`src/rtl/rf_wport_if.sv`:
```
// Bus bundle between the pipeline/long-unit side and the register-file write-port arbiter.
interface rf_wport_if;
    // wb_*: the pipeline presents wb_valid; a request is taken in any cycle hold_pipe is low,
    //   otherwise wb_* must stay stable. lu_*: a result transfers when lu_valid && lu_ready.
    logic        wb_valid;
    logic [4:0]  wb_rd;
    logic [31:0] wb_data;
    logic        hold_pipe;
    logic        lu_valid;
    logic [4:0]  lu_rd;
    logic [31:0] lu_data;
    logic        lu_ready;
    logic        lu_issue;
    logic [4:0]  lu_issue_rd;
    logic        rf_we;
    logic [4:0]  rf_wa;
    logic [31:0] rf_wd;
    logic [31:0] pending;

    modport master (
        output wb_valid, wb_rd, wb_data, lu_valid, lu_rd, lu_data, lu_issue, lu_issue_rd,
        input  hold_pipe, lu_ready, rf_we, rf_wa, rf_wd, pending
    );

    modport slave (
        input  wb_valid, wb_rd, wb_data, lu_valid, lu_rd, lu_data, lu_issue, lu_issue_rd,
        output hold_pipe, lu_ready, rf_we, rf_wa, rf_wd, pending
    );
endinterface

```
`src/rtl/rf_wport_arbiter.sv`:
```
// Register-file write-port arbiter: pipeline writeback first, long-unit results queued in a
// FIFO with a starvation hold, plus a pending-destination scoreboard for hazard detection.
module rf_wport_arbiter #(
    parameter int FIFO_DEPTH = 2,
    parameter int MAX_WAIT   = 4
) (
    input logic        clk_i,
    input logic        rst_ni,
    rf_wport_if.slave  bus
);
    localparam int PW = (FIFO_DEPTH > 1) ? $clog2(FIFO_DEPTH) : 1;
    localparam int CW = PW + 1;
    localparam int WW = $clog2(MAX_WAIT + 1);
    localparam logic [CW-1:0] DEPTH_C    = CW'(FIFO_DEPTH);
    localparam logic [WW-1:0] WAIT_MAX_C = WW'(MAX_WAIT);
    localparam logic [WW-1:0] WAIT_TRIG  = WW'(MAX_WAIT - 1);

    logic [4:0]    rd_mem_q   [FIFO_DEPTH];
    logic [31:0]   data_mem_q [FIFO_DEPTH];
    logic [PW-1:0] wr_ptr_q, wr_ptr_d;
    logic [PW-1:0] rd_ptr_q, rd_ptr_d;
    logic [CW-1:0] count_q, count_d;
    logic [WW-1:0] wait_q, wait_d;
    logic          hold_q, hold_d;
    logic          rf_we_q, rf_we_d;
    logic [4:0]    rf_wa_q, rf_wa_d;
    logic [31:0]   rf_wd_q, rf_wd_d;
    logic [31:0]   pending_q, pending_d;

    logic          fifo_ne;
    logic          lu_ready;
    logic          enq;
    logic          deq;
    logic          pipe_wr;
    logic [4:0]    head_rd;
    logic [31:0]   head_data;
    logic [31:0]   set_vec;
    logic [31:0]   clr_vec;

    assign fifo_ne   = (count_q != '0);
    assign lu_ready  = (count_q < DEPTH_C);
    assign head_rd   = rd_mem_q[rd_ptr_q];
    assign head_data = data_mem_q[rd_ptr_q];
    // rd==0 results complete the handshake but never occupy an entry.
    assign enq       = bus.lu_valid && lu_ready && (bus.lu_rd != 5'd0);

    always_comb begin
        deq     = 1'b0;
        pipe_wr = 1'b0;
        if (hold_q && fifo_ne) begin
            deq = 1'b1;
        end else if (bus.wb_valid && !hold_q && (bus.wb_rd != 5'd0)) begin
            pipe_wr = 1'b1;
        end else if (fifo_ne) begin
            deq = 1'b1;
        end
    end

    always_comb begin
        rf_we_d = 1'b0;
        rf_wa_d = rf_wa_q;
        rf_wd_d = rf_wd_q;
        if (deq) begin
            rf_we_d = 1'b1;
            rf_wa_d = head_rd;
            rf_wd_d = head_data;
        end else if (pipe_wr) begin
            rf_we_d = 1'b1;
            rf_wa_d = bus.wb_rd;
            rf_wd_d = bus.wb_data;
        end
    end

    always_comb begin
        wr_ptr_d = enq ? wr_ptr_q + PW'(1) : wr_ptr_q;
        rd_ptr_d = deq ? rd_ptr_q + PW'(1) : rd_ptr_q;
        count_d  = count_q + CW'(enq) - CW'(deq);
    end

    // Starvation guard: the hold fires once, the cycle after the wait reaches MAX_WAIT-1,
    // and that held cycle always dequeues, which clears the counter again.
    always_comb begin
        wait_d = wait_q;
        hold_d = 1'b0;
        if (!fifo_ne || deq) begin
            wait_d = '0;
        end else begin
            wait_d = (wait_q == WAIT_MAX_C) ? wait_q : wait_q + WW'(1);
            hold_d = (wait_q == WAIT_TRIG);
        end
    end

    always_comb begin
        set_vec   = (bus.lu_issue && (bus.lu_issue_rd != 5'd0)) ? (32'd1 << bus.lu_issue_rd) : 32'd0;
        clr_vec   = deq ? (32'd1 << head_rd) : 32'd0;
        pending_d = ((pending_q & ~clr_vec) | set_vec) & ~32'd1;
    end

    always_ff @(posedge clk_i or negedge rst_ni) begin
        if (!rst_ni) begin
            wr_ptr_q  <= '0;
            rd_ptr_q  <= '0;
            count_q   <= '0;
            wait_q    <= '0;
            hold_q    <= 1'b0;
            rf_we_q   <= 1'b0;
            rf_wa_q   <= 5'd0;
            rf_wd_q   <= 32'd0;
            pending_q <= 32'd0;
        end else begin
            wr_ptr_q  <= wr_ptr_d;
            rd_ptr_q  <= rd_ptr_d;
            count_q   <= count_d;
            wait_q    <= wait_d;
            hold_q    <= hold_d;
            rf_we_q   <= rf_we_d;
            rf_wa_q   <= rf_wa_d;
            rf_wd_q   <= rf_wd_d;
            pending_q <= pending_d;
        end
    end

    // Storage is not reset; validity is carried entirely by count_q.
    always_ff @(posedge clk_i) begin
        if (enq) begin
            rd_mem_q[wr_ptr_q]   <= bus.lu_rd;
            data_mem_q[wr_ptr_q] <= bus.lu_data;
        end
    end

    assign bus.lu_ready  = lu_ready;
    assign bus.hold_pipe = hold_q;
    assign bus.rf_we     = rf_we_q;
    assign bus.rf_wa     = rf_wa_q;
    assign bus.rf_wd     = rf_wd_q;
    assign bus.pending   = pending_q;
endmodule

```
`src/flat_wrapper.sv`:
```
// flat-port wrapper written by rule: the top's interface ports become plain ports
module rf_wport_arbiter_flat 
#(
    parameter int FIFO_DEPTH = 2,
    parameter int MAX_WAIT   = 4
)
  (clk_i, rst_ni, bus_wb_valid, bus_wb_rd, bus_wb_data, bus_lu_valid, bus_lu_rd, bus_lu_data, bus_lu_issue, bus_lu_issue_rd, bus_hold_pipe, bus_lu_ready, bus_rf_we, bus_rf_wa, bus_rf_wd, bus_pending);
  rf_wport_if bus_i ();
  input logic clk_i;
  input logic rst_ni;
  input wire logic [$bits(bus_i.wb_valid)-1:0] bus_wb_valid;
  input wire logic [$bits(bus_i.wb_rd)-1:0] bus_wb_rd;
  input wire logic [$bits(bus_i.wb_data)-1:0] bus_wb_data;
  input wire logic [$bits(bus_i.lu_valid)-1:0] bus_lu_valid;
  input wire logic [$bits(bus_i.lu_rd)-1:0] bus_lu_rd;
  input wire logic [$bits(bus_i.lu_data)-1:0] bus_lu_data;
  input wire logic [$bits(bus_i.lu_issue)-1:0] bus_lu_issue;
  input wire logic [$bits(bus_i.lu_issue_rd)-1:0] bus_lu_issue_rd;
  output wire logic [$bits(bus_i.hold_pipe)-1:0] bus_hold_pipe;
  output wire logic [$bits(bus_i.lu_ready)-1:0] bus_lu_ready;
  output wire logic [$bits(bus_i.rf_we)-1:0] bus_rf_we;
  output wire logic [$bits(bus_i.rf_wa)-1:0] bus_rf_wa;
  output wire logic [$bits(bus_i.rf_wd)-1:0] bus_rf_wd;
  output wire logic [$bits(bus_i.pending)-1:0] bus_pending;
  assign bus_i.wb_valid = bus_wb_valid;
  assign bus_i.wb_rd = bus_wb_rd;
  assign bus_i.wb_data = bus_wb_data;
  assign bus_i.lu_valid = bus_lu_valid;
  assign bus_i.lu_rd = bus_lu_rd;
  assign bus_i.lu_data = bus_lu_data;
  assign bus_i.lu_issue = bus_lu_issue;
  assign bus_i.lu_issue_rd = bus_lu_issue_rd;
  assign bus_hold_pipe = bus_i.hold_pipe;
  assign bus_lu_ready = bus_i.lu_ready;
  assign bus_rf_we = bus_i.rf_we;
  assign bus_rf_wa = bus_i.rf_wa;
  assign bus_rf_wd = bus_i.rf_wd;
  assign bus_pending = bus_i.pending;
  rf_wport_arbiter #(.FIFO_DEPTH(FIFO_DEPTH), .MAX_WAIT(MAX_WAIT)) u_core (.clk_i(clk_i), .rst_ni(rst_ni), .bus(bus_i));
endmodule
```
`config.mk`:
```
export PLATFORM = asap7
export DESIGN_NAME = rf_wport_arbiter_flat
export DESIGN_NICKNAME = d
export VERILOG_FILES = /design/src/rtl/rf_wport_if.sv /design/src/rtl/rf_wport_arbiter.sv /design/src/flat_wrapper.sv
export SDC_FILE = /design/constraint.sdc
export NUM_CORES = 1
export LEC_CHECK = 0
export BUFFER_PORTS_ARGS = -buffer_cell BUFx2_ASAP7_75t_R
export CAP_MARGIN = 20
export CORE_MARGIN = 1
export CORE_UTILIZATION = 60
export CORNER = BC
export DETAILED_ROUTE_END_ITERATION = 7
export PLACE_DENSITY = 0.92
export SLEW_MARGIN = 30
export SYNTH_ARGS = -nofsm -noshare
export SYNTH_HDL_FRONTEND = slang
export SYNTH_SLANG_ARGS = --single-unit
```
`constraint.sdc`:
```
# times in ps, capacitances in fF
create_clock -name clk_i -period 375 [get_ports clk_i]
set_clock_uncertainty 5 [all_clocks]
set_input_delay 18.75 -clock clk_i [delete_from_list [all_inputs] [get_ports clk_i]]
set_output_delay 18.75 -clock clk_i [all_outputs]
set_load 0.5 [all_outputs]
```
==> results of run 1 <==
==> registers in the layout, summed over array words and instances, names as in the netlist <==
signal	cells
u_core.bus.hold_pipe	1
u_core.bus.pending	31
u_core.bus.rf_wa	5
u_core.bus.rf_wd	32
u_core.bus.rf_we	1
u_core.count_q	2
u_core.data_mem_q	64
u_core.rd_mem_q	10
u_core.rd_ptr_q	1
u_core.wait_q	3
u_core.wr_ptr_q	1
==> where the power goes <==
| part | switching [mW] | leakage (nW) | internal, mW | total (mW) |
|---|---|---|---|---|
| registers | 0.224 | 20.9 | 1.08 | 1.30 |
| logic | 0.781 | 53.0 | 0.930 | 1.71 |
| clock network | 0.247 | 4.46 | 0.329 | 0.576 |
==> metrics by stage <==
step	area [um2]	utilization [%]
finish	147	86.0
global route	147	86.0
CTS	139	81.7
detailed placement	119	69.6
global placement	119	69.6
floorplan	109	-
==> Yosys cell counts, types with 2 or more instances <==
master | n | area [um2]
OR5x1 | 2 | 0.233
BUFx6f | 4 | 0.583
AND3x1 | 13 | 1.14
AO32x1 | 2 | 0.233
AO21x2 | 33 | 3.37
NOR2x1 | 77 | 6.74
OA21x2 | 8 | 0.816
OR3x1 | 10 | 0.875
OA22x2 | 8 | 1.17
DFFHQNx1 | 74 | 21.6
OA211x2 | 38 | 4.43
AND2x2 | 42 | 3.67
DFFASRHQNx1 | 77 | 29.2
AND4x1 | 2 | 0.204
BUFx12f | 4 | 1.05
INVx1 | 115 | 5.03
OR2x2 | 3 | 0.262
AND4x2 | 2 | 0.233
BUFx3 | 12 | 1.05
AOI21x1 | 34 | 3.97
OR4x1 | 3 | 0.306
AO21x1 | 69 | 6.04
NAND2x1 | 12 | 1.05
AO221x1 | 32 | 4.67
BUFx2 | 28 | 2.04
XNOR2x2 | 5 | 0.802
OAI21x1 | 29 | 3.38
==> routing by layer <==
metal / wire length, um / vias to the layer above
M1: - / 3473
M4: 402 / 155
M7: 0 / -
M2: 882 / 5084
M6: 0 / 0
M5: 133 / 0
M3: 1680 / 1014
==> timing repair <==
action | CTS | global route
hold endpoints to repair | 199 | 111
setup buffers | 0 | 0
hold buffers | 215 | 101
==> path summary, 6_finish.rpt <==
path | end | slack, ps | cells past startpoint
min in group clk_i | u_core.bus.pending[11] | 3 | 5
max in group asynchronous | u_core.bus.rf_wd[25] | 289 | 3
min reg2reg | u_core.bus.pending[2] | 36 | 1
max | u_core.bus.rf_wd[7] | 90 | 6
max reg2reg | u_core.bus.rf_wd[7] | 90 | 6
min | u_core.bus.rf_wd[2] | -6 | 2
==> critical path, cell delays in order (launching register included) <==
cell	delay, ps
DFFASRHQNx1	53
BUFx3	42
NAND2x1	55
BUFx3	43
OA211x2	32
AOI21x1	12
BUFx2	16
==> cell families after synthesis <==
group | synth area share, %
other | 0.0831
DFF | 48.2
xor gates and xnor gates | 0.914
AOI/OAI and AO/OA | 26.8
and+or+nand+nor | 14.7
buffers and inverters | 9.32
==> layout make-up <==
type / instances / area (um2) / area share (%)
inverter: 116 / 5.09 / 3.47
tap: 96 / 2.80 / 1.91
clock buffer: 25 / 4.43 / 3.02
multi-input combinational: 430 / 44.7 / 30.4
tie: 78 / 3.41 / 2.32
sequential: 151 / 50.8 / 34.6
timing repair buffer: 479 / 35.1 / 23.9
clock inverter: 7 / 0.539 / 0.367
==> impl_metrics.py, run 1 <==
metrics = {
    "power_and_ir_drop": {
        "peakVddDrop_mv": 7.17,
        "p_leak_nw": 78.3,
        "powerDensity_nw_per_um2": 24500,
        "p_total_mw": 3.59,
    },
    "global_route": {
        "grtUsagem2_pct": 26.6,
        "grt_util_all_layers_pct": 13.6,
        "grt_use_m3_pct": 29.6,
        "grt_overflow_total": 0,
        "grt_pass1_vias": 8372,
        "grt-busiest-layer": "M3",
        "grt_max_degree": 75,
        "grt_util_m4_pct": 4.38,
        "grt_pass1_wl_um": 4030,
    },
    "cells_and_area": {
        "drive_gt1_share_pct": 50.9,
        "syn2layout_area_growth_pct": 39.4,
        "instances_no_fill": 1382,
        "layout_commonest_cell": "BUFx2",
        "fill_cells": 552,
        "final_cell_mix": "472 x BUFx2, 115 x INVx1, 77 x NOR2x1, 77 x DFFASRHQNx1, 77 x TIEHIx1",
        "nNetsFinal": 1357,
        "antenna_cells": 0,
    },
    "sta": {
        "whs_ps": -6.08,
        "rsz0062_at_grt": "false",
        "min_period_ps": 285,
        "fmax_ghz": 3.51,
        "finalCritPeriodShare_pct": 76.0,
        "slew_viol_final": 0,
        "tightest_slew_ps": 213,
        "setup_tns_ps": 0,
        "setup_viol": 0,
        "finalHoldViolations": 4,
        "setup_slack_ps": 89.9,
        "slew_headroom_pct": 33.6,
    },
    "logic_synthesis": {
        "ys.flop_type": "DFFASRHQNx1",
        "syn-cell-area_um2": 105,
        "synth_cells": 747,
        "synth-async-reset-ratio_pct": 51.0,
        "syn_area_per_cell_um2": 0.141,
        "yosys_warnings": 1,
        "ys_seq_area_share_pct": 48.2,
        "synth.ff_latch_count": 151,
        "synth_cell_type_count": 36,
    },
    "flow_run": {
        "cap_violations": 0,
    },
    "routing": {
        "firstDrtPassIters": 4,
        "drtIter0Drc": 313,
        "avgRoutedWirePerCell_um": 2.24,
        "viasPerCell": 7.04,
        "ant_nets": 0,
        "drc": 0,
        "vias": 9726,
        "finalWirelength_um": 3100,
    },
    "place": {
        "gp_congestion": 0.589,
        "dp.cells": 1034,
        "dp_hpwl_um": 1490,
        "dpl_worst_slack_ps": 124,
        "port_buffers": 154,
    },
    "critical_path": {
        "crit_type": "register to register",
        "crit_arrival_ps": 327,
        "critPathCaptureType": "register",
        "startpoint": "u_core.count_q[1]",
        "worstPathRequired_ps": 417,
        "critPathLaunchType": "register",
        "crit_fanout": 38,
        "r2r-start": "u_core.count_q[1]",
    },
    "clock_tree": {
        "clk_pin_slew_ps": 13,
        "tritoncts": "done",
        "cts_root_buf": "BUFx4",
        "cts_buffers": 17,
        "cts_sinks": 151,
        "insertion_delay_ps": 62,
        "htree_levels": 4,
        "cts_resized": 0,
        "cts_buffer_depth": 2,
    },
    "min_path": {
        "hp-class": "input port to asynchronous set/reset pin",
    },
    "die": {
        "start_util_pct": 61.7,
        "die_height_um": 15.2,
        "row_count": 48,
        "dieWidth_um": 15.2,
        "ioPinCount": 156,
        "die_area_um2": 233,
        "fp.coreArea_um2": 171,
    },
    "outcome": {
        "status": "finished with violations",
        "violations": "hold timing",
    },
}
No activity file was read; power rests on OpenSTA's default activity.
==> run 2, diff against run 1 <==
ABC_AREA = 1   (was default)
CORE_UTILIZATION = 52   (was 60)
PLACE_DENSITY = 0.85   (was 0.92)
clock period = 240 ps   (was 375 ps; I/O delays follow)
==> run 2 against run 1 <==
Against the previous run:
- the flow finishes with violations (hold timing, setup timing)
- sequential cell count unchanged
- critical path depth increased by 2
- sequential power increased by 55%
- area after synthesis increased by 7.3%
- wire length increased by 7.0%
- hold slack improved by 3.6 ps
- synthesized cell count increased by 8.6%
- critical path type unchanged
- largest cell class is now multi-input combinational cells
- highest routed layer unchanged
==> impl_metrics.py, run 2 <==
metrics = {
    "clock_tree": {
        "clk_pin_slew_ps": 15,
        "cts_buffers": 17,
        "htree_levels": 4,
        "tritoncts": "done",
        "cts_sinks": 151,
        "cts_buffer_depth": 2,
        "insertion_delay_ps": 67,
        "cts_root_buf": "BUFx4",
    },
    "die": {
        "die_area_um2": 280,
        "dieWidth_um": 16.7,
        "die_height_um": 16.7,
        "row_count": 54,
        "start_util_pct": 52.8,
        "fp.coreArea_um2": 214,
        "ioPinCount": 156,
    },
    "routing": {
        "ant_nets": 0,
        "m2_length_um": 960,
        "drc": 0,
        "route.m4.wl_um": 369,
        "m3_length_um": 1810,
        "finalWirelength_um": 3320,
        "firstDrtPassIters": 4,
        "vias": 10300,
        "viasPerCell": 6.71,
        "drtIter0Drc": 245,
        "avgRoutedWirePerCell_um": 2.16,
    },
    "logic_synthesis": {
        "synthTopCellsByCount": "117 x NOR2x1, 107 x INVx1, 91 x AOI21x1",
        "yosysTopAreaCell": "DFFASRHQNx1",
        "synth-async-reset-ratio_pct": 51.0,
        "synth.ff_latch_count": 151,
        "yosys_warnings": 1,
        "ys.flop_type": "DFFASRHQNx1",
        "synth_area_leaders": "DFFASRHQNx1 26%, DFFHQNx1 19%, AOI21x1 9.4%",
        "synth_top_area_share_pct": 25.8,
        "syn_area_per_cell_um2": 0.139,
        "synth_cell_type_count": 29,
        "yosysMostFrequentCell": "NOR2x1",
        "syn-cell-area_um2": 113,
        "ys_seq_area_share_pct": 44.9,
        "synth_cells": 811,
    },
    "critical_path": {
        "worstPathRequired_ps": 291,
        "r2r_slack_ps": -3,
        "crit_fanout": 50,
        "crit_type": "register to register",
        "crit_end": "u_core.data_mem_q[0][19]",
        "critPathLaunchType": "register",
        "crit_arrival_ps": 294,
        "rr_endpoint": "u_core.data_mem_q[0][19]",
        "startpoint": "u_core.count_q[1]",
        "r2r-start": "u_core.count_q[1]",
        "critPathCaptureType": "register",
        "worstRegToRegCells": 8,
    },
    "cells_and_area": {
        "layout_commonest_cell": "BUFx2",
        "fill_cells": 764,
        "syn2layout_area_growth_pct": 45.4,
        "design_area_um2": 164,
        "largest_register_ffs": 64,
        "antenna_cells": 0,
        "utilization_pct": 76.7,
        "drive_gt1_share_pct": 45.1,
        "instances_no_fill": 1537,
        "final_cell_mix": "540 x BUFx2, 117 x NOR2x1, 107 x INVx1",
        "nNetsFinal": 1500,
        "top_register": "u_core.data_mem_q",
    },
    "global_route": {
        "grt_max_degree": 78,
        "grt_pass1_vias": 8824,
        "grt_util_all_layers_pct": 12.3,
        "grt_overflow_total": 0,
        "grt_pass1_wl_um": 4430,
    },
    "sta": {
        "setup_tns_ps": -4.31,
        "whs_ps": -2.48,
        "min_period_ps": 243,
        "finalHoldViolations": 1,
        "slew_viol_final": 0,
        "finalCritPeriodShare_pct": 101,
        "tightest_slew_ps": 128,
        "setup_viol": 2,
        "slew_headroom_pct": 60.1,
        "fmax_ghz": 4.11,
        "setup_slack_ps": -3.15,
    },
    "place": {
        "placed_cell_area_um2": 128,
        "dpl_worst_slack_ps": 22.0,
        "dp_hpwl_um": 1680,
        "gp_congestion": 0.553,
        "dp.cells": 1116,
        "port_buffers": 154,
    },
    "power_and_ir_drop": {
        "p_total_mw": 5.79,
        "p_leak_nw": 85.6,
        "peakVddDrop_mv": 12.7,
        "powerDensity_nw_per_um2": 35300,
    },
    "outcome": {
        "status": "finished with violations",
        "violations": "hold timing, setup timing",
    },
    "flow_run": {
        "cap_violations": 0,
    },
    "min_path": {
        "hp-class": "input port to asynchronous set/reset pin",
    },
}
## run 2: per-layer routing
layer  track usage [%]  part of all wire, %  up-vias
M2                25.8                   29     5468
M4                2.96                   11      169
M5                3.64                  5.3        0
M6                   0                    0        0
M1                   -                    -     3774
M3                27.4                   55      898
M7                   0                    0        -
## run 2: cell type report
type                            count  area, um2  share of cell area, %
Tap cell                          108       3.15                   1.92
Sequential cell                   151       50.8                   30.9
Tie cell                           78       3.41                   2.08
Multi-Input combinational cell    497       52.4                   31.9
Timing Repair Buffer              562       41.8                   25.4
Inverter                          109       4.80                   2.92
Clock buffer                       18       3.81                   2.32
Clock inverter                     14       4.11                   2.50
## run 2: what timing repair did
| item | in CTS | in global routing |
|---|---|---|
| endpoints found under the hold margin | 223 | 155 |
| gates resized for setup | 0 | 2 |
| setup endpoints to repair | 0 | 13 |
| hold buffers | 230 | 156 |
| setup buffers | 0 | 3 |
## run 2: critical path: stages, from the launching register on
cell         delay (ps)
DFFASRHQNx1          52
NAND2x1              15
AOI21x1              23
NAND2x2              16
BUFx10               24
NOR2x1               20
BUFx2                20
AOI21x1               9
BUFx2                18
## run 2: worst min-delay path by stage
stage / startpoint / to / slack, ps / cells past startpoint
after floorplan: rst_ni / u_core.bus.hold_pipe / -10 / 0
after global placement: bus_wb_data[2] / u_core.bus.rf_wd[2] / 22 / 3
after detailed placement: bus_wb_data[2] / u_core.bus.rf_wd[2] / 22 / 3
after CTS: bus_lu_data[7] / u_core.data_mem_q[0][7] / -43 / 3
after global routing: rst_ni / u_core.bus.rf_wd[29] / -2 / 6
final: rst_ni / u_core.bus.rf_wd[29] / -2 / 6
## run 2: cell families after synthesis
logic type	after synthesis	synth area share [%]
flip-flops	151	44.9
buffers and inverters	161	8.58
other	2	0.0774
AO/OA/AOI/OAI	210	21.6
AND/OR/NAND/NOR	285	24.6
XOR/XNOR	2	0.284
## run 2: power breakdown
part	internal, mW	switching (mW)	leakage, nW	total [mW]
Clock	0.517	0.510	5.40	1.03
Combinational	1.21	1.53	60.5	2.74
Sequential	1.71	0.318	19.7	2.02
==> run 3, diff against run 2 <==
CELL_PAD_IN_SITES_DETAIL_PLACEMENT = 1   (was default)
CELL_PAD_IN_SITES_GLOBAL_PLACEMENT = 2   (was default)
CORE_UTILIZATION = 34   (was 52)
PLACE_DENSITY = 0.84   (was 0.85)
==> run 3 against run 2 <==
Against the previous run:
- the run still ends with hold timing, setup timing unresolved
- die area up 46%
- clock power about the same
- sequential power about the same
==> impl_metrics.py, run 3 (synthesis gave the netlist of run 2 again) <==
metrics = {
    "global_route": {
        "grt_pass1_vias": 8784,
        "grt_util_all_layers_pct": 8.68,
        "grt_overflow_total": 0,
        "grt_pass1_wl_um": 4480,
        "grt_max_degree": 43,
    },
    "critical_path": {
        "crit_arrival_ps": 290,
        "path_buf_inv": 3,
        "worstRegToRegCells": 8,
        "worstPathCellList": "NAND2x1 > AOI21x1 > NAND2x2 > BUFx6f > NOR2x1 > BUFx2 > AOI21x1 > BUFx2",
        "startpoint": "u_core.count_q[1]",
        "slowest_delay_ps": 52,
        "rr_endpoint": "u_core.data_mem_q[0][19]",
        "crit_family": "buffers and inverters",
        "r2r-start": "u_core.count_q[1]",
        "crit_fanout": 42,
        "critPathLaunchType": "register",
        "cp.depth": 8,
        "cp_slowest_cell": "DFFASRHQNx1",
        "crit_type": "register to register",
        "critPathCaptureType": "register",
        "crit_end": "u_core.data_mem_q[0][19]",
        "worstPathRequired_ps": 290,
        "r2r_slack_ps": -0.1,
    },
    "cells_and_area": {
        "drive_gt1_share_pct": 45.4,
        "layout_commonest_cell": "BUFx2",
        "instances_no_fill": 1571,
        "nNetsFinal": 1508,
        "design_area_um2": 164,
        "antenna_cells": 0,
        "final_cell_mix": "542 x BUFx2, 117 x NOR2x1, 107 x INVx1",
        "largest_register_ffs": 64,
        "utilization_pct": 49.8,
        "top_register": "u_core.data_mem_q",
        "syn2layout_area_growth_pct": 45.1,
        "fill_cells": 2311,
    },
    "routing": {
        "viasPerCell": 6.13,
        "drc": 0,
        "drtIter0Drc": 113,
        "vias": 9632,
        "ant_nets": 0,
        "avgRoutedWirePerCell_um": 2.01,
        "firstDrtPassIters": 3,
        "finalWirelength_um": 3150,
    },
    "sta": {
        "setup_viol": 1,
        "tightest_slew_ps": 99.9,
        "finalHoldViolations": 4,
        "slew_headroom_pct": 68.8,
        "finalCritPeriodShare_pct": 100,
        "min_period_ps": 240,
        "slew_viol_final": 0,
        "setup_tns_ps": -0.0979,
        "fmax_ghz": 4.16,
        "whs_ps": -1.16,
        "setup_slack_ps": -0.0979,
    },
    "power_and_ir_drop": {
        "peakVddDrop_mv": 9.52,
        "pwr-share-seq_pct": 35.1,
        "intPower_mw": 3.53,
        "p_leak_nw": 86.3,
        "p_switching_mw": 2.21,
        "clockPowerShare_pct": 17.9,
        "powerDensity_nw_per_um2": 35000,
        "power.share.combinational_pct": 47.1,
        "switching_share_pct": 38.5,
    },
    "place": {
        "dp_hpwl_um": 1930,
        "placed_cell_area_um2": 129,
        "port_buffers": 154,
        "gp_congestion": 0.548,
        "dp.cells": 1145,
    },
    "die": {
        "ioPinCount": 156,
        "die_area_um2": 409,
        "dieWidth_um": 20.2,
        "fp.coreArea_um2": 329,
        "row_count": 67,
        "die_height_um": 20.2,
        "start_util_pct": 34.3,
    },
    "clock_tree": {
        "cts_sinks": 151,
        "cts_buffers": 17,
        "cts_buffer_depth": 2,
        "tritoncts": "done",
        "cts_root_buf": "BUFx4",
        "clk_pin_slew_ps": 15,
        "htree_levels": 4,
        "insertion_delay_ps": 65,
    },
    "outcome": {
        "status": "finished with violations",
        "violations": "hold timing, setup timing",
    },
    "min_path": {
        "hp-class": "input port to register",
    },
    "flow_run": {
        "cap_violations": 0,
    },
}
## run 3: routing by layer
| metal | wire length [um] | up-vias | GRT usage, % |
|---|---|---|---|
| M1 | - | 3790 | - |
| M2 | 1150 | 5272 | 19.2 |
| M3 | 1700 | 460 | 18.4 |
| M4 | 196 | 110 | 2.08 |
| M5 | 105 | 0 | 2.37 |
| M6 | 0 | 0 | 0 |
| M7 | 0 | - | 0 |
## run 3: repair_timing
item | CTS | global route
endpoints found under the hold margin | 224 | 80
setup buffers | 0 | 7
resized for setup | 0 | 1
setup endpoints to repair | 0 | 14
hold buffers | 236 | 151
## run 3: final cells by class
class	instances	area (um2)	area share, %
timing repair buffer	570	42.5	25.9
multi-input combinational	497	52.4	32.0
tie	78	3.41	2.08
clock inverter	9	1.31	0.800
inverter	109	4.80	2.92
sequential	151	50.8	31.0
tap	134	3.91	2.38
clock buffer	23	4.90	2.99
## run 3: power groups by stage
stage / Sequential [mW] / Combinational, mW / Clock (mW)
after detailed placement: 2.03 / 2.25 / 0
after CTS: 2.01 / 2.52 / 1.03
after global placement: 2.03 / 2.23 / 0
after global routing: 2.04 / 2.83 / 1.06
after floorplan: 2.00 / 1.80 / 0
final: 2.01 / 2.70 / 1.02
## run 3: worst min-delay path: stages
cell and delay [ps]:
BUFx2 12, NAND2x1 27, OR5x1 23, NAND2x1 6
## run 3: metrics by stage
step	total power, mW	setup WS, ps	hold slack [ps]
2_1_floorplan	3.80	47.9	-9.90
3_3_place_gp	4.26	27.7	17.8
3_5_place_dp	4.28	26.8	17.8
4_1_cts	5.56	6.26	-41.8
5_1_grt	5.93	-1.68	-0.342
6_report	5.73	-0.0979	-1.16
## run 3: worst min-delay path by stage
stage	from	to	slack [ps]	cells after the start
floorplan	rst_ni	u_core.bus.hold_pipe	-10	0
global placement	rst_ni	u_core.bus.rf_wd[21]	18	1
detailed placement	rst_ni	u_core.bus.rf_wd[21]	18	1
CTS	bus_lu_data[3]	u_core.data_mem_q[1][3]	-42	3
global route	bus_wb_data[24]	u_core.bus.rf_wd[24]	-0.3	7
finish	bus_lu_issue	u_core.bus.pending[30]	-1	4
